The PDK used here is IHP SG13G2 with a modified .lib file: the timing, capacitance and power values were changed, while the .lef, .gds and wire RC files are unchanged. All results below are for the modified .lib, and differ from what the original PDK gives.

===== config.mk =====
export PLATFORM = ihp-sg13g2
export DESIGN_NAME = nibble_serial_add_ctrl
export DESIGN_NICKNAME = d
export VERILOG_FILES = /design/src/rtl/nibble_serial_add_ctrl_pkg.sv /design/src/rtl/nibble_serial_add_ctrl_adder4.sv /design/src/rtl/nibble_serial_add_ctrl.sv
export SDC_FILE = /design/constraint.sdc
export NUM_CORES = 1
export LEC_CHECK = 0
export BUFFER_PORTS_ARGS = -buffer_cell sg13g2_buf_2
export CORE_MARGIN = 25
export CORE_UTILIZATION = 50
export DETAILED_ROUTE_END_ITERATION = 10
export LIB_FILES = /design/modified/sg13g2_stdcell_typ_1p20V_25C.lib
export PLACE_DENSITY_LB_ADDON = 0.1
export REMOVE_ABC_BUFFERS = 1
export SETUP_SLACK_MARGIN = 0.3
export SLEW_MARGIN = 5
export SYNTH_ARGS = -nofsm -noshare
export SYNTH_HDL_FRONTEND = slang
export SYNTH_SLANG_ARGS = --single-unit

===== constraint.sdc =====
create_clock -name clk -period 1.95 [get_ports clk]
set_input_delay 0.195 -clock clk [delete_from_list [all_inputs] [get_ports clk]]
set_output_delay 0.195 -clock clk [all_outputs]
set_load 0.02 [all_outputs]

===== src/rtl/nibble_serial_add_ctrl_pkg.sv =====
// -----------------------------------------------------------------------------
// nibble_serial_add_ctrl_pkg
//   Shared definitions for the nibble-serial add/subtract sequencer:
//   - state_t     : FSM state encoding (IDLE / RUN / DONE)
//   - NIBBLE_W    : width of the shared adder slice (4 bits)
//   - cnt_width() : width of the nibble counter for a given nibble count
// -----------------------------------------------------------------------------
package nibble_serial_add_ctrl_pkg;

  localparam int NIBBLE_W = 4;

  typedef enum logic [1:0] {
    IDLE = 2'd0,
    RUN  = 2'd1,
    DONE = 2'd2
  } state_t;

  // Counter must index NIBBLES slice passes; never narrower than one bit.
  function automatic int cnt_width(input int nibbles);
    return (nibbles > 1) ? $clog2(nibbles) : 1;
  endfunction

endpackage


===== src/rtl/nibble_serial_add_ctrl_adder4.sv =====
// -----------------------------------------------------------------------------
// nibble_serial_add_ctrl_adder4
//   The 4-bit ripple-carry adder slice shared by every nibble pass.
//   Ports:
//     x, y  in  4  slice operands
//     cin   in  1  carry into bit 0
//     sum   out 4  slice sum
//     cout  out 1  carry out of bit 3
//     ovf   out 1  signed overflow of this slice (carry into MSB ^ carry out)
// -----------------------------------------------------------------------------
module nibble_serial_add_ctrl_adder4
  import nibble_serial_add_ctrl_pkg::*;
(
  input  logic [NIBBLE_W-1:0] x,
  input  logic [NIBBLE_W-1:0] y,
  input  logic                cin,
  output logic [NIBBLE_W-1:0] sum,
  output logic                cout,
  output logic                ovf
);

  logic [NIBBLE_W:0] c;

  always_comb begin
    c[0] = cin;
    for (int i = 0; i < NIBBLE_W; i++) begin
      sum[i]   = x[i] ^ y[i] ^ c[i];
      c[i + 1] = (x[i] & y[i]) | (c[i] & (x[i] ^ y[i]));
    end
  end

  assign cout = c[NIBBLE_W];
  // Sign of the result is wrong exactly when the carries into and out of
  // the MSB differ; equivalent to "same operand signs, different sum sign".
  assign ovf  = c[NIBBLE_W - 1] ^ c[NIBBLE_W];

endmodule


===== src/rtl/nibble_serial_add_ctrl.sv =====
// -----------------------------------------------------------------------------
// nibble_serial_add_ctrl
//   WIDTH-bit add/subtract computed one nibble per cycle (LSB first) through a
//   single 4-bit ripple slice. The inter-nibble carry is registered and the
//   partial sum is accumulated until the MSB pass, when result and flags are
//   published together. WIDTH must be a multiple of 4 and at least 8.
//
//   Ports:
//     clk        in  1      rising-edge clock
//     rst        in  1      asynchronous, active-high reset
//     start      in  1      request, sampled only in IDLE
//     sub        in  1      0: a+b, 1: a-b (two's complement), latched with start
//     a, b       in  WIDTH  operands, latched with start
//     busy       out 1      high while in RUN or DONE
//     done       out 1      registered one-cycle completion pulse
//     result     out WIDTH  sum/difference, held until the next completion
//     carry_out  out 1      carry out of the MSB (subtract: 1 = no borrow)
//     overflow   out 1      signed overflow of the WIDTH-bit operation
//
//   Timing: start sampled at edge 0, RUN passes on edges 1..NIBBLES, result
//   and flags update on edge NIBBLES, done is high after edge NIBBLES+1.
// -----------------------------------------------------------------------------
module nibble_serial_add_ctrl
  import nibble_serial_add_ctrl_pkg::*;
#(
  parameter int WIDTH = 16
) (
  input  logic             clk,
  input  logic             rst,
  input  logic             start,
  input  logic             sub,
  input  logic [WIDTH-1:0] a,
  input  logic [WIDTH-1:0] b,
  output logic             busy,
  output logic             done,
  output logic [WIDTH-1:0] result,
  output logic             carry_out,
  output logic             overflow
);

  localparam int               NIBBLES  = WIDTH / NIBBLE_W;
  localparam int               CNT_W    = cnt_width(NIBBLES);
  localparam logic [CNT_W-1:0] LAST_NIB = CNT_W'(NIBBLES - 1);

  // ---------------------------------------------------------------------------
  // State
  // ---------------------------------------------------------------------------
  state_t              state_q, state_d;
  logic [CNT_W-1:0]    cnt_q;
  logic                carry_q;
  logic [WIDTH-1:0]    a_q;
  logic [WIDTH-1:0]    b_q;        // B already inverted for subtract
  logic [WIDTH-1:0]    acc_q;
  logic [WIDTH-1:0]    result_q;
  logic                carry_out_q;
  logic                overflow_q;
  logic                done_q;

  // FSM decode
  logic                load;       // latch operands, enter RUN
  logic                step;       // one slice pass this cycle
  logic                last;       // this pass handles the MSB nibble

  // Slice datapath
  logic [CNT_W+1:0]    nib_base;   // bit offset of the current nibble
  logic [NIBBLE_W-1:0] nib_a;
  logic [NIBBLE_W-1:0] nib_b;
  logic [NIBBLE_W-1:0] slice_sum;
  logic                slice_cout;
  logic                slice_ovf;
  logic [WIDTH-1:0]    acc_next;

  // ---------------------------------------------------------------------------
  // FSM: state register
  // ---------------------------------------------------------------------------
  // NOTE: sequential state is always assigned with <= so every register
  // samples the pre-edge values, independent of statement order.
  always_ff @(posedge clk or posedge rst) begin
    if (rst) state_q <= IDLE;
    else     state_q <= state_d;
  end

  // ---------------------------------------------------------------------------
  // FSM: next state and control strobes
  // ---------------------------------------------------------------------------
  // NOTE: every output of this block is given a default first, so no path
  // leaves a signal unassigned and no latch is inferred.
  always_comb begin
    state_d = state_q;
    load    = 1'b0;
    step    = 1'b0;
    last    = 1'b0;
    case (state_q)
      IDLE: begin
        if (start) begin
          load    = 1'b1;
          state_d = RUN;
        end
      end
      RUN: begin
        step = 1'b1;
        if (cnt_q == LAST_NIB) begin
          last    = 1'b1;
          state_d = DONE;
        end
      end
      DONE:    state_d = IDLE;
      default: state_d = IDLE;    // unused encoding recovers to IDLE
    endcase
  end

  // ---------------------------------------------------------------------------
  // Nibble mux and the shared slice
  // ---------------------------------------------------------------------------
  assign nib_base = {cnt_q, 2'b00};
  assign nib_a    = a_q[nib_base +: NIBBLE_W];
  assign nib_b    = b_q[nib_base +: NIBBLE_W];

  nibble_serial_add_ctrl_adder4 u_slice (
    .x    (nib_a),
    .y    (nib_b),
    .cin  (carry_q),
    .sum  (slice_sum),
    .cout (slice_cout),
    .ovf  (slice_ovf)
  );

  // Accumulator with the current pass's nibble merged in; on the MSB pass
  // this is the complete result.
  always_comb begin
    acc_next                        = acc_q;
    acc_next[nib_base +: NIBBLE_W] = slice_sum;
  end

  // ---------------------------------------------------------------------------
  // Datapath registers
  // ---------------------------------------------------------------------------
  // NOTE: the operand and accumulator registers are reset along with the
  // control state, so an aborted operation leaves nothing behind that could
  // leak into a later result.
  always_ff @(posedge clk or posedge rst) begin
    if (rst) begin
      cnt_q       <= '0;
      carry_q     <= 1'b0;
      a_q         <= '0;
      b_q         <= '0;
      acc_q       <= '0;
      result_q    <= '0;
      carry_out_q <= 1'b0;
      overflow_q  <= 1'b0;
      done_q      <= 1'b0;
    end else begin
      // done follows the DONE state by one cycle, giving a registered pulse.
      done_q <= (state_q == DONE);

      if (load) begin
        a_q     <= a;
        b_q     <= b ^ {WIDTH{sub}};
        carry_q <= sub;                 // +1 completes the two's complement
        cnt_q   <= '0;
      end

      if (step) begin
        acc_q   <= acc_next;
        carry_q <= slice_cout;
        // Leave the counter at zero after the MSB pass instead of wrapping.
        cnt_q   <= last ? '0 : cnt_q + CNT_W'(1);
      end

      // Overflow comes only from the MSB slice; lower-slice overflow is
      // meaningless for the WIDTH-bit operation.
      if (last) begin
        result_q    <= acc_next;
        carry_out_q <= slice_cout;
        overflow_q  <= slice_ovf;
      end
    end
  end

  // ---------------------------------------------------------------------------
  // Outputs
  // ---------------------------------------------------------------------------
  assign busy      = (state_q != IDLE);
  assign done      = done_q;
  assign result    = result_q;
  assign carry_out = carry_out_q;
  assign overflow  = overflow_q;

endmodule


===== ihp-sg13g2_excerpts/config.mk =====
# From ihp-sg13g2/config.mk (excerpt)
# A value set with ?= is a default, which the design's own settings replace.
export DONT_USE_CELLS += \
sg13g2_lgcp_1 \
sg13g2_sighold \
sg13g2_slgcp_1 \
sg13g2_dfrbp_2
export MIN_ROUTING_LAYER    ?= Metal2
export MAX_ROUTING_LAYER    ?= Metal5

===== ihp-sg13g2_excerpts/tech.lef =====
# From ihp-sg13g2/lef/sg13g2_tech.lef (excerpt)
LAYER Metal2
  TYPE ROUTING ;
  DIRECTION VERTICAL ;
  PITCH 0.48 ;
  WIDTH 0.20 ;
END Metal2
LAYER Metal3
  TYPE ROUTING ;
  DIRECTION HORIZONTAL ;
  PITCH 0.42 ;
  WIDTH 0.20 ;
END Metal3
LAYER Metal4
  TYPE ROUTING ;
  DIRECTION VERTICAL ;
  PITCH 0.48 ;
  WIDTH 0.20 ;
END Metal4
LAYER Metal5
  TYPE ROUTING ;
  DIRECTION HORIZONTAL ;
  PITCH 0.42 ;
  WIDTH 0.20 ;
END Metal5
# From ihp-sg13g2/lef/sg13g2_stdcell.lef (excerpt)
SITE CoreSite
  CLASS CORE ;
  SIZE 0.48 BY 3.78 ;
END CoreSite

===== ihp-sg13g2_excerpts/setRC.tcl =====
# From ihp-sg13g2/setRC.tcl (excerpt)
# Resistance in kohm and capacitance in pF, per um of wire. Final timing uses extracted values instead.
set_layer_rc -layer Metal2 -resistance 2.53519E-03 -capacitance 1.69121E-04
set_layer_rc -layer Metal3 -resistance 1.54329E-03 -capacitance 1.82832E-04
set_layer_rc -layer Metal4 -resistance 6.31424E-04 -capacitance 1.66454E-04
set_layer_rc -layer Metal5 -resistance 6.84051E-04 -capacitance 8.57431E-05
set_wire_rc -signal -resistance 2.07259E-03 -capacitance 1.73072E-04
set_wire_rc -clock -resistance 2.48603E-03 -capacitance 1.44812E-04

===== ihp-sg13g2_excerpts/modified/cells.lib =====
/* modified .lib (not the original values) */
/* An excerpt, not the whole library; the values are the modified ones that the flow read. Cells:
   for some kinds of gate, the type with the most instances after synthesis. Some cells of the worst
   setup path after layout are included. Some of that path's arcs have their delay table, with only
   the index points near the path's slews and loads. Of an arc's conditions, only those that set its
   delay on the path are kept. Further tables are examples, with their first few index points only.
   Everything else is left out. */
/* /design/modified/sg13g2_stdcell_typ_1p20V_25C.lib (modified) */
library (sg13g2_stdcell_typ_1p20V_25C) {
  delay_model : table_lookup;
  capacitive_load_unit (1,pf);
  leakage_power_unit : "1pW";
  time_unit : "1ns";
  voltage_unit : "1V";
  input_threshold_pct_fall : 50;
  input_threshold_pct_rise : 50;
  nom_voltage : 1.2;
  output_threshold_pct_fall : 50;
  output_threshold_pct_rise : 50;
  slew_lower_threshold_pct_fall : 20;
  slew_lower_threshold_pct_rise : 20;
  slew_upper_threshold_pct_fall : 80;
  slew_upper_threshold_pct_rise : 80;
  power_lut_template (POWER_7x7ds1) {
    variable_1 : input_transition_time;
    variable_2 : total_output_net_capacitance;
  }
  lu_table_template (TIMING_DELAY_7x7ds1) {
    variable_1 : input_net_transition;
    variable_2 : total_output_net_capacitance;
  }
  power_lut_template (passive_POWER_7x1ds1) {
    variable_1 : input_transition_time;
  }
  cell (sg13g2_a21oi_1) {
    area : 9.072;
    cell_leakage_power : 178.584;
    pin (Y) {
      direction : "output";
      function : "!((A1*A2)+B1)";
      timing () {
        related_pin : "A2";
        timing_sense : negative_unate;
        timing_type : combinational;
        cell_fall (TIMING_DELAY_7x7ds1) {
          index_1 ("0.0966, 0.174");
          index_2 ("0.001, 0.0234");
          values ( \
            "0.0638222, 0.154513", \
            "0.0804812, 0.182972" \
          );
        }
      }
    }
    pin (A1) {
      direction : "input";
      capacitance : 0.00295364;
    }
    pin (A2) {
      direction : "input";
      capacitance : 0.0029885;
    }
    pin (B1) {
      direction : "input";
      capacitance : 0.00282072;
    }
  }
  cell (sg13g2_and2_1) {
    area : 9.072;
    cell_leakage_power : 210.543;
    pin (X) {
      direction : "output";
      function : "(A*B)";
      timing () {
        related_pin : "A";
        timing_sense : positive_unate;
        timing_type : combinational;
        cell_rise (TIMING_DELAY_7x7ds1) {
          index_1 ("0.0186, 0.0966");
          index_2 ("0.001, 0.0234");
          values ( \
            "0.0457453, 0.0932066", \
            "0.0679562, 0.116089" \
          );
        }
      }
    }
    pin (A) {
      direction : "input";
      capacitance : 0.00193235;
    }
    pin (B) {
      direction : "input";
      capacitance : 0.00192745;
    }
  }
  cell (sg13g2_buf_1) {
    area : 7.2576;
    cell_leakage_power : 204.086;
    pin (X) {
      direction : "output";
      function : "A";
      timing () {
        related_pin : "A";
        timing_sense : positive_unate;
        timing_type : combinational;
        cell_rise (TIMING_DELAY_7x7ds1) {
          index_1 ("0.174, 0.3294");
          index_2 ("0.0234, 0.039, 0.0648");
          values ( \
            "0.112714, 0.141466, 0.188944", \
            "0.133785, 0.162483, 0.209746" \
          );
        }
      }
    }
    pin (A) {
      direction : "input";
      capacitance : 0.00215022;
    }
  }
  cell (sg13g2_dfrbpq_1) {
    area : 48.9888;
    cell_leakage_power : 1112.92;
    pin (Q) {
      direction : "output";
      function : "IQ";
      timing () {
        related_pin : "CLK";
        timing_sense : non_unate;
        timing_type : rising_edge;
        cell_rise (TIMING_DELAY_7x7ds1) {
          index_1 ("0.0186, 0.0966");
          index_2 ("0.039, 0.0648");
          values ( \
            "0.241034, 0.306435", \
            "0.275852, 0.340928" \
          );
        }
      }
    }
    pin (CLK) {
      direction : "input";
      capacitance : 0.00288047;
      internal_power () {
        rise_power (passive_POWER_7x1ds1) {
          index_1 ("0.0186, 0.0966, 0.174");
          values ( \
            "0.0169016, 0.0163106, 0.016351" \
          );
        }
      }
    }
    pin (D) {
      direction : "input";
      capacitance : 0.0014764;
    }
    pin (RESET_B) {
      direction : "input";
      capacitance : 0.00529013;
    }
    ff (IQ,IQN) {
      clear : "RESET_B'";
      clocked_on : "CLK";
      next_state : "D";
    }
  }
  cell (sg13g2_inv_1) {
    area : 5.4432;
    cell_leakage_power : 124.746;
    pin (Y) {
      direction : "output";
      function : "!(A)";
      timing () {
        related_pin : "A";
        timing_sense : negative_unate;
        timing_type : combinational;
        cell_rise (TIMING_DELAY_7x7ds1) {
          index_1 ("0.0186, 0.0966, 0.174");
          index_2 ("0.001, 0.0234");
          values ( \
            "0.0261172, 0.107819", \
            "0.0505884, 0.161771", \
            "0.0628133, 0.204508" \
          );
        }
      }
    }
    pin (A) {
      direction : "input";
      capacitance : 0.00237998;
    }
  }
  cell (sg13g2_mux2_1) {
    area : 18.144;
    cell_leakage_power : 354.728;
    pin (X) {
      direction : "output";
      function : "(!S*A0)+(S*A1)";
      internal_power () {
        related_pin : "S";
        rise_power (POWER_7x7ds1) {
          index_1 ("0.0186, 0.0966");
          index_2 ("0.001, 0.0234");
          values ( \
            "0.0116183, 0.0121054", \
            "0.0115014, 0.0119638" \
          );
        }
      }
    }
    pin (A0) {
      direction : "input";
      capacitance : 0.00289177;
    }
    pin (A1) {
      direction : "input";
      capacitance : 0.00299999;
    }
    pin (S) {
      direction : "input";
      capacitance : 0.00525232;
    }
  }
  cell (sg13g2_mux4_1) {
    area : 38.1024;
    pin (X) {
      direction : "output";
      function : "(A0*(!S0*!S1))+(A1*(S0*!S1))+(A2*(!S0*S1))+(A3*(S0*S1))";
      timing () {
        related_pin : "S0";
        timing_sense : negative_unate;
        timing_type : combinational;
        when : "(A2 * !A3 * S1)";
        cell_fall (TIMING_DELAY_7x7ds1) {
          index_1 ("0.0186, 0.0966, 0.174, 0.3294");
          index_2 ("0.001, 0.0234");
          values ( \
            "0.175352, 0.248201", \
            "0.210985, 0.283708", \
            "0.233716, 0.30636", \
            "0.267163, 0.339635" \
          );
        }
      }
    }
    pin (A0) {
      direction : "input";
      capacitance : 0.0028937;
    }
    pin (A1) {
      direction : "input";
      capacitance : 0.00287013;
    }
    pin (A2) {
      direction : "input";
      capacitance : 0.00289229;
    }
    pin (A3) {
      direction : "input";
      capacitance : 0.00295652;
    }
    pin (S0) {
      direction : "input";
      capacitance : 0.00857873;
    }
    pin (S1) {
      direction : "input";
      capacitance : 0.00521877;
    }
  }
  cell (sg13g2_nand2_1) {
    area : 7.2576;
    cell_leakage_power : 173.866;
    pin (Y) {
      direction : "output";
      function : "!(A*B)";
      timing () {
        related_pin : "A";
        timing_sense : negative_unate;
        timing_type : combinational;
        cell_rise (TIMING_DELAY_7x7ds1) {
          index_1 ("0.0186, 0.0966, 0.174");
          index_2 ("0.001, 0.0234");
          values ( \
            "0.0263529, 0.100758", \
            "0.0506985, 0.150235", \
            "0.062848, 0.189437" \
          );
        }
      }
    }
    pin (A) {
      direction : "input";
      capacitance : 0.00268391;
    }
    pin (B) {
      direction : "input";
      capacitance : 0.00276965;
    }
  }
  cell (sg13g2_nor2_1) {
    area : 7.2576;
    cell_leakage_power : 99.5082;
    pin (Y) {
      direction : "output";
      function : "!(A+B)";
    }
    pin (A) {
      direction : "input";
      capacitance : 0.00288865;
    }
    pin (B) {
      direction : "input";
      capacitance : 0.00277311;
    }
  }
  cell (sg13g2_nor2_2) {
    area : 10.8864;
    pin (Y) {
      direction : "output";
      function : "!(A+B)";
      timing () {
        related_pin : "A";
        timing_sense : negative_unate;
        timing_type : combinational;
        cell_rise (TIMING_DELAY_7x7ds1) {
          index_1 ("0.0186, 0.0966");
          index_2 ("0.001, 0.0234, 0.039");
          values ( \
            "0.0484554, 0.13063, 0.186419", \
            "0.0771556, 0.168385, 0.225153" \
          );
        }
      }
    }
    pin (A) {
      direction : "input";
      capacitance : 0.00551315;
    }
    pin (B) {
      direction : "input";
      capacitance : 0.0053241;
    }
  }
  cell (sg13g2_o21ai_1) {
    area : 9.072;
    cell_leakage_power : 177.296;
    pin (Y) {
      direction : "output";
      function : "!((A1+A2)*B1)";
      timing () {
        related_pin : "A2";
        timing_sense : negative_unate;
        timing_type : combinational;
        cell_fall (TIMING_DELAY_7x7ds1) {
          index_1 ("0.0186, 0.0966, 0.174");
          index_2 ("0.001, 0.0234, 0.039");
          values ( \
            "0.0283121, 0.0962446, 0.142459", \
            "0.0450472, 0.121494, 0.168305", \
            "0.0541953, 0.142309, 0.19134" \
          );
        }
      }
    }
    pin (A1) {
      direction : "input";
      capacitance : 0.0032704;
    }
    pin (A2) {
      direction : "input";
      capacitance : 0.00324038;
    }
    pin (B1) {
      direction : "input";
      capacitance : 0.00311334;
    }
  }
  cell (sg13g2_xnor2_1) {
    area : 14.5152;
    cell_leakage_power : 276.569;
    pin (Y) {
      direction : "output";
      function : "!(A^B)";
      timing () {
        related_pin : "A";
        timing_sense : non_unate;
        timing_type : combinational;
        cell_rise (TIMING_DELAY_7x7ds1) {
          index_1 ("0.0186, 0.0966");
          index_2 ("0.001, 0.0234, 0.039");
          values ( \
            "0.0364454, 0.124898, 0.185152", \
            "0.0548983, 0.146451, 0.206949" \
          );
        }
      }
      internal_power () {
        related_pin : "B";
        rise_power (POWER_7x7ds1) {
          index_1 ("0.0186, 0.0966, 0.174");
          index_2 ("0.001, 0.0234, 0.039");
          values ( \
            "0.00875013, 0.00871376, 0.00851524", \
            "0.00837922, 0.00855263, 0.00851049", \
            "0.00838536, 0.00856797, 0.00850748" \
          );
        }
      }
    }
    pin (A) {
      direction : "input";
      capacitance : 0.00528448;
    }
    pin (B) {
      direction : "input";
      capacitance : 0.00478301;
    }
  }
}

(results with the modified .lib)
== Word level (Yosys, flattened, before mapping) ==
Cells that the tools add are included.

* Bits in registers: 72
* Input bits: 36
* Output and inout port bits: 20
* Logic and storage cells: 61

* Add/subtract/negate cells: 2
* Eq/ne operators: 5
* Shifts and indexed selects: 4
* Mux-type cells: 14
* Bitwise logic cells: 22
* Reduce and logical (&&, ||, !) cells: 4

{| class="wikitable"
|+ Operators with widths
! operator !! count
|-
| variable part select 16 x 5 -> 4 bit || 2
|-
| bitwise mux 16 bit || 1
|-
| variable shift 4 x 6 -> 16 bit, first input constant || 1
|-
| variable part select 4 x 6 -> 16 bit || 1
|-
| bitwise XOR 16 bit || 1
|-
| two-way mux 2 bit || 5
|-
| bitwise XOR 1 bit || 9
|-
| AND 1 bit || 8
|-
| two-way mux 1 bit || 7
|-
| negator 4 -> 6 bit || 1
|-
| == test 2 bit, second input constant || 2
|-
| inequality test 2 bit, second input constant || 2
|-
| OR 1 bit || 4
|-
| case mux 2 bit (2 select lines) || 1
|-
| nonzero test 2 bit || 2
|-
| adder 2 x 1 -> 2 bit, second input constant || 1
|-
| == test 2 x 1 -> 1 bit, second input constant || 1
|-
| zero test 2 bit || 1
|-
| AND reduction 2 bit || 1
|}

== Logic depth before layout (Yosys ltp) ==
* Word-level depth: 11
* Mapped depth: 8

== Cells and area by module ==
Synthesis repeated with hierarchy kept, for this count alone.

* Cells, all modules: 221
* Area, all modules: 5,699.0 µm²

{| class="wikitable"
|+ Modules (own cells, without submodules)
! module !! instances !! cells an instance !! area each (µm²) !! seq. area each (µm²)
|-
| nibble_serial_add_ctrl || 1 || 193 || 5,372.4 || 3,331.2
|-
| nibble_serial_add_ctrl_adder4 || 1 || 28 || 326.6 || 0.0
|}

== Worst setup path after synthesis ==
No wires, ideal clock.

* Kind: register -> register
* From: register cnt_q[0]
* To: register acc_q[7]
* Setup time: 0.125 ns
* Arrival time: 0.956 ns
* Path slack: 0.868 ns
* Cell stages (with the launch flop): 8
* Buffers on the path: 1
* Period minus slack after synthesis: 1.082 ns
* Cell sequence: dfrbpq_1 buf_16 mux4_1 nor2_2 o21ai_1 mux2_1 nor3_2 a21oi_1

* Cells in the longest elaborated chain, start to end: 11
* Elaborated cells between the ends (all ways): 23
* Classes of those cells: add/sub (1); shift (4); mux (1); bitwise (17)

{| class="wikitable"
|+ Ends and longest elaborated chain
! element !! line !! RTL
|-
| start, declared || nibble_serial_add_ctrl.sv:49 || <nowiki>logic [CNT_W-1:0] cnt_q;</nowiki>
|-
| start signal, assigned || nibble_serial_add_ctrl.sv:167 || <nowiki>cnt_q <= last ? '0 : cnt_q + CNT_W'(1);</nowiki>
|-
| variable part select 16 x 5 -> 4 bit (on tied branches) || nibble_serial_add_ctrl.sv:116, nibble_serial_add_ctrl.sv:117 ||
|-
| bitwise XOR 1 bit || nibble_serial_add_ctrl_adder4.sv:27, nibble_serial_add_ctrl_adder4.sv:28 ||
|-
| AND 1 bit || nibble_serial_add_ctrl_adder4.sv:28 || <nowiki>c[i + 1] = (x[i] & y[i]) | (c[i] & (x[i] ^ y[i]));</nowiki>
|-
| OR 1 bit || nibble_serial_add_ctrl_adder4.sv:28 ||
|-
| AND 1 bit || nibble_serial_add_ctrl_adder4.sv:28 ||
|-
| OR 1 bit || nibble_serial_add_ctrl_adder4.sv:28 ||
|-
| AND 1 bit || nibble_serial_add_ctrl_adder4.sv:28 ||
|-
| OR 1 bit || nibble_serial_add_ctrl_adder4.sv:28 ||
|-
| bitwise XOR 1 bit || nibble_serial_add_ctrl_adder4.sv:27 || <nowiki>sum[i] = x[i] ^ y[i] ^ c[i];</nowiki>
|-
| variable part select 4 x 6 -> 16 bit || nibble_serial_add_ctrl.sv:132 || <nowiki>acc_next[nib_base +: NIBBLE_W] = slice_sum;</nowiki>
|-
| bitwise mux 16 bit (*) || nibble_serial_add_ctrl.sv:132 ||
|-
| end signal, assigned || nibble_serial_add_ctrl.sv:164 || <nowiki>acc_q <= acc_next;</nowiki>
|-
| end, declared || nibble_serial_add_ctrl.sv:53 || <nowiki>logic [WIDTH-1:0] acc_q;</nowiki>
|}

Mark *: on every way between the ends. The rest lies on a longest branch, timed or not.
A chain may end at the register's enable or synchronous reset.

== Worst setup path in the final report ==
Ends and elaborated chain as after synthesis.

== The excerpt's cells in the synthesized netlist ==
{| class="wikitable"
|+ Instances and area
! cell type !! count !! area of all instances (µm²)
|-
| dfrbpq_1 || 68 || 3,331.2
|-
| mux2_1 || 36 || 653.2
|-
| nor2_1 || 29 || 210.5
|-
| a21oi_1 || 24 || 217.7
|-
| xnor2_1 || 22 || 319.3
|-
| nand2_1 || 14 || 101.6
|-
| buf_1 || 11 || 79.8
|-
| mux4_1 || 8 || 304.8
|-
| o21ai_1 || 8 || 72.6
|-
| inv_1 || 8 || 43.5
|-
| and2_1 || 3 || 27.2
|-
| nor2_2 || 2 || 21.8
|-
| other types (14) || 24 || 326.5
|-
| total || 257 || 5,709.8
|}

== Worst setup path after layout, arc by arc ==
Loads are pin plus wire capacitance. Wire resistance can move a delay away from a plain table lookup.

* Kind: register -> register
* Launch clock arrival: 0.2014 ns

{| class="wikitable"
|+ Arcs
! cell type !! arc !! edges !! wire delay to the input (ns) !! slew at the input (ns) !! output load (pF) !! cell delay (ns)
|-
| dfrbpq_1 || CLK->Q || rise->rise || 0.0000 || 0.0193 || 0.0615 || 0.2977
|-
| buf_1 || A->X || rise->rise || 0.0002 || 0.2301 || 0.0405 || 0.1514
|-
| mux4_1 || S0->X || rise->fall || 0.0007 || 0.1128 || 0.0212 || 0.2812
|-
| nor2_2 || A->Y || fall->rise || 0.0002 || 0.0885 || 0.0232 || 0.1634
|-
| o21ai_1 || A2->Y || rise->fall || 0.0002 || 0.1420 || 0.0036 || 0.0602
|-
| mux2_1 || A0->X || fall->fall || 0.0000 || 0.0332 || 0.0062 || 0.1083
|-
| nor3_2 || C->Y || fall->rise || 0.0000 || 0.0393 || 0.0146 || 0.1408
|-
| a21oi_1 || A2->Y || rise->fall || 0.0002 || 0.1525 || 0.0029 || 0.0842
|}

* Arrival time: 1.4902 ns
* Required time: 2.0242 ns
* Path slack: 0.5341 ns

(results with the modified .lib)
==> out/results.md <==
| Item | This run | Unit |
|:---|:---|:---|
| Measured slew at the worst slew-check pin | 0.4869 | ns |
| Clock Latency Late Sink | 0.20 | ns |
| Global router's overall resource usage | 0.05465 | - |
| X dimension of the die | 156.9 | µm |
| RD Place Congestion | 0.4931 | - |
| Global route total overflow | 0 | - |
| Post-cts gate resize count | 0 | - |
| First-pass GRT wire length | 14590 | µm |
| Main flop type after synthesis | sg13g2_dfrbpq_1 | - |
| First-pass detailed-route iteration total | 4 | - |
| Worst-path maximum fanout | 7 | - |
| R2R Setup Slk | 0.53 | ns |
| Antenna-violating nets left | 0 | - |
| Power per unit of standard cell area | 1190 | mW/mm² |
| Kind of critical path | reg2reg | - |
| Endpoints failing hold | 0 | - |
| Hold endpoint | b_q[0] | - |
| Starting utilization of the core area | 0.5274 | - |
| Count of fill cells added during filler insertion | 546 | - |
| CTS tree | built | - |
| Startpoint class of the critical path | register | - |
| Count of cells along the worst hold path | 3 | - |
| Number of max-cap violations | 0 | - |
| Outcome | complete, but fails checks | - |
| Max-slew violations | 0 | - |
| Launch instance of the worst register-to-register path | cnt_q[0] | - |
| Cell depth of the worst flop-to-flop path | 7 | - |
| Total power draw | 7.988 | mW |
| Fraction of the cycle the final worst path needs | 0.7261 | - |
| Post-CTS setup buffer count | 0 | - |
| Clock-pin slew of the registers on the worst-case setup and hold paths | 0.02 | ns |
| Number of synthesized register bits | 68 | - |
| Worst setup margin | 0.5341 | ns |
| Port buffer count | 55 | - |
| Cell-by-cell trace of the critical path | buf_1 > mux4_1 > nor2_2 > o21ai_1 > mux2_1 > nor3_2 > a21oi_1 | - |
| Total length of routed wires | 9077 | µm |
| Post-DP HPWL | 7103 | µm |
| Die Area | 0.02461 | mm² |
| Tap cells | 0 | - |
| Most instantiated library cell after synthesis | sg13g2_dfrbpq_1 | - |
| Hold Path Class | in2reg | - |
| Max Fclk | 706.3 | MHz |
| Detail-routed net length per standard cell | 25.86 | µm |
| Buffer cell driving the clock tree root | sg13g2_buf_4 | - |
| CTS Buffer Depth | 2 | - |
| Leakage power figure | 507.3 | nW |
| Post-Syn Area per Cell | 22.22 | µm² |
| Cts hold-fix bufs | 0 | - |
| Final #Nets | 377 | - |
| Clk_skew | 0.002094 | ns |
| Max-fanout violation count | 1 | - |
| Critical Path RT | 2.02 | ns |
| Largest voltage drop on the vdd net | 12.71 | mV |
| Setup-failing EPs final | 0 | - |
| Data arrival time of the critical path | 1.49 | ns |
| Via count of the first global-routing pass | 2334 | - |
| Antenna violations before repair | 0 | - |
| Cells taking the most area after synthesis | sg13g2_dfrbpq_1 58%, sg13g2_mux2_1 11%, sg13g2_xnor2_1 5.6% | - |
| Worst path max stage delay | 0.30 | ns |
| Count of different cell masters after synthesis | 26 | - |
| Critical path endpoint category | register | - |
| Maximum level of the CTS H-tree | 4 | - |
| Max-slew headroom | 0.8058 | - |
| Pin count of the biggest net entering global routing | 17 | - |
| Proportion of layout cells with a drive suffix above 1 | 0.2536 | - |
| Via Count | 2076 | - |
| Post-synthesis to final-layout area growth | 17.54 | % |
| Remaining DRCs | 0 | - |
| Die height | 156.9 | µm |
| Via density per instance | 5.915 | - |
| Ant. Diodes | 0 | - |
| CORE AREA | 0.01083 | mm² |
| Mapped Cells | 257 | - |
| DRT iter0 DRCs | 111 | - |
| Synth top cells by count | 68 x sg13g2_dfrbpq_1, 36 x sg13g2_mux2_1, 29 x sg13g2_nor2_1, 24 x sg13g2_a21oi_1, 22 x sg13g2_xnor2_1 | - |
| Launch instance of the worst min-delay path | b[0] | - |
| Share of the yosys chip area belonging to registers | 0.5834 | - |
| Slowest cell on the critical path | sg13g2_dfrbpq_1 | - |
| Setup slack after placement | 0.5351 | ns |
| Minimum clock period | 1.416 | ns |
| R2R Path End | acc_q[7] | - |
| Unrepaired setup endpoints after global routing | false | - |
| Count of warnings emitted by yosys | 1 | - |
| Top-area cell type share of the netlist area | 0.5834 | - |
| Synth area leader | sg13g2_dfrbpq_1 | - |
| TritonCTS Buffers | 17 | - |
| Boundary pin count | 56 | - |
| Cell area after synthesis | 0.005710 | mm² |
| Site row count | 27 | - |
| Failing checks | max-fanout violations | - |
| Clk sinks | 68 | - |
-- flip-flops by register name, indices dropped and copies added, names as in the netlist --
signal,flops
carry_out,1
result,16
b_q,16
state_q,2
acc_q,12
cnt_q,2
a_q,16
overflow,1
carry_q,1
done,1
-- stage by stage --
stage,setup TNS (ns),util,cells,cell area (µm²),hold slack (ns)
2_1_floorplan,-4.106,-,242,5528,0.2377
5_1_grt,0,0.6199,351,6711,0.1290
3_3_place_gp,0,0.5737,322,6211,0.2481
4_1_cts,0,0.6199,351,6711,0.1361
3_5_place_dp,0,0.5737,322,6211,0.2500
6_report,0,0.6199,351,6711,0.1459
-- cell type report --
| cell class | count | area [µm²] | area share |
|---|---|---|---|
| inverter | 8 | 43.55 | 0.006488 |
| multi-input combinational | 166 | 2154 | 0.3209 |
| sequential | 68 | 3331 | 0.4964 |
| timing repair buffer | 80 | 682.2 | 0.1016 |
| clock buffer | 29 | 500.8 | 0.07461 |
-- routing by layer --
metal   wire (µm)  up-vias  GRT usage  part of all wire
Metal2       4836      938     0.1343              0.53
Metal5          0        -          0                 0
Metal1          -     1130          -                 -
Metal4         17        0          0            0.0019
Metal3       4223        8    0.08928              0.47
-- layout by cell type (no fill, tap or decap), types with 8 or more instances in the layout --
master           count
sg13g2_mux2_1       36
sg13g2_mux4_1        8
sg13g2_inv_1         8
sg13g2_buf_8        16
sg13g2_buf_2        68
sg13g2_buf_1        24
sg13g2_dfrbpq_1     68
sg13g2_nand2_1      14
sg13g2_a21oi_1      24
sg13g2_xnor2_1      22
sg13g2_nor2_1       29
sg13g2_o21ai_1       8
-- worst max-delay path by stage --
stage / start / end / cells after the start
6_report: cnt_q[0] / acc_q[7] / 7
5_1_grt: cnt_q[0] / acc_q[7] / 7
4_1_cts: cnt_q[0] / acc_q[7] / 7
3_5_place_dp: cnt_q[0] / acc_q[7] / 7
3_3_place_gp: cnt_q[0] / acc_q[7] / 7
2_1_floorplan: cnt_q[0] / overflow / 4
-- report_power, final --
group          switching [mW]  internal [mW]
Sequential              0.262           4.35
Clock                   0.383          0.685
Combinational            1.03           1.28
Total                    1.67           6.31
-- worst max-delay path, delay by kind of cell, from the launching register on --
| kind | cells | cell delay [ns] |
|---|---|---|
| buffers and inverters | 1 | 0.15 |
| flip-flops | 1 | 0.30 |
| multiplexers | 2 | 0.39 |
| AND/OR/NAND/NOR | 2 | 0.30 |
| AO/OA/AOI/OAI | 2 | 0.14 |
-- cell families after synthesis --
logic type      count (synthesis)  synth area share
simple gates                   60           0.08516
compound gates                 39           0.06576
buf+inv                        23           0.03940
flops                          68            0.5834
xor+xnor                       23           0.05847
mux                            44            0.1678
Power figures use the tool's default switching activity.
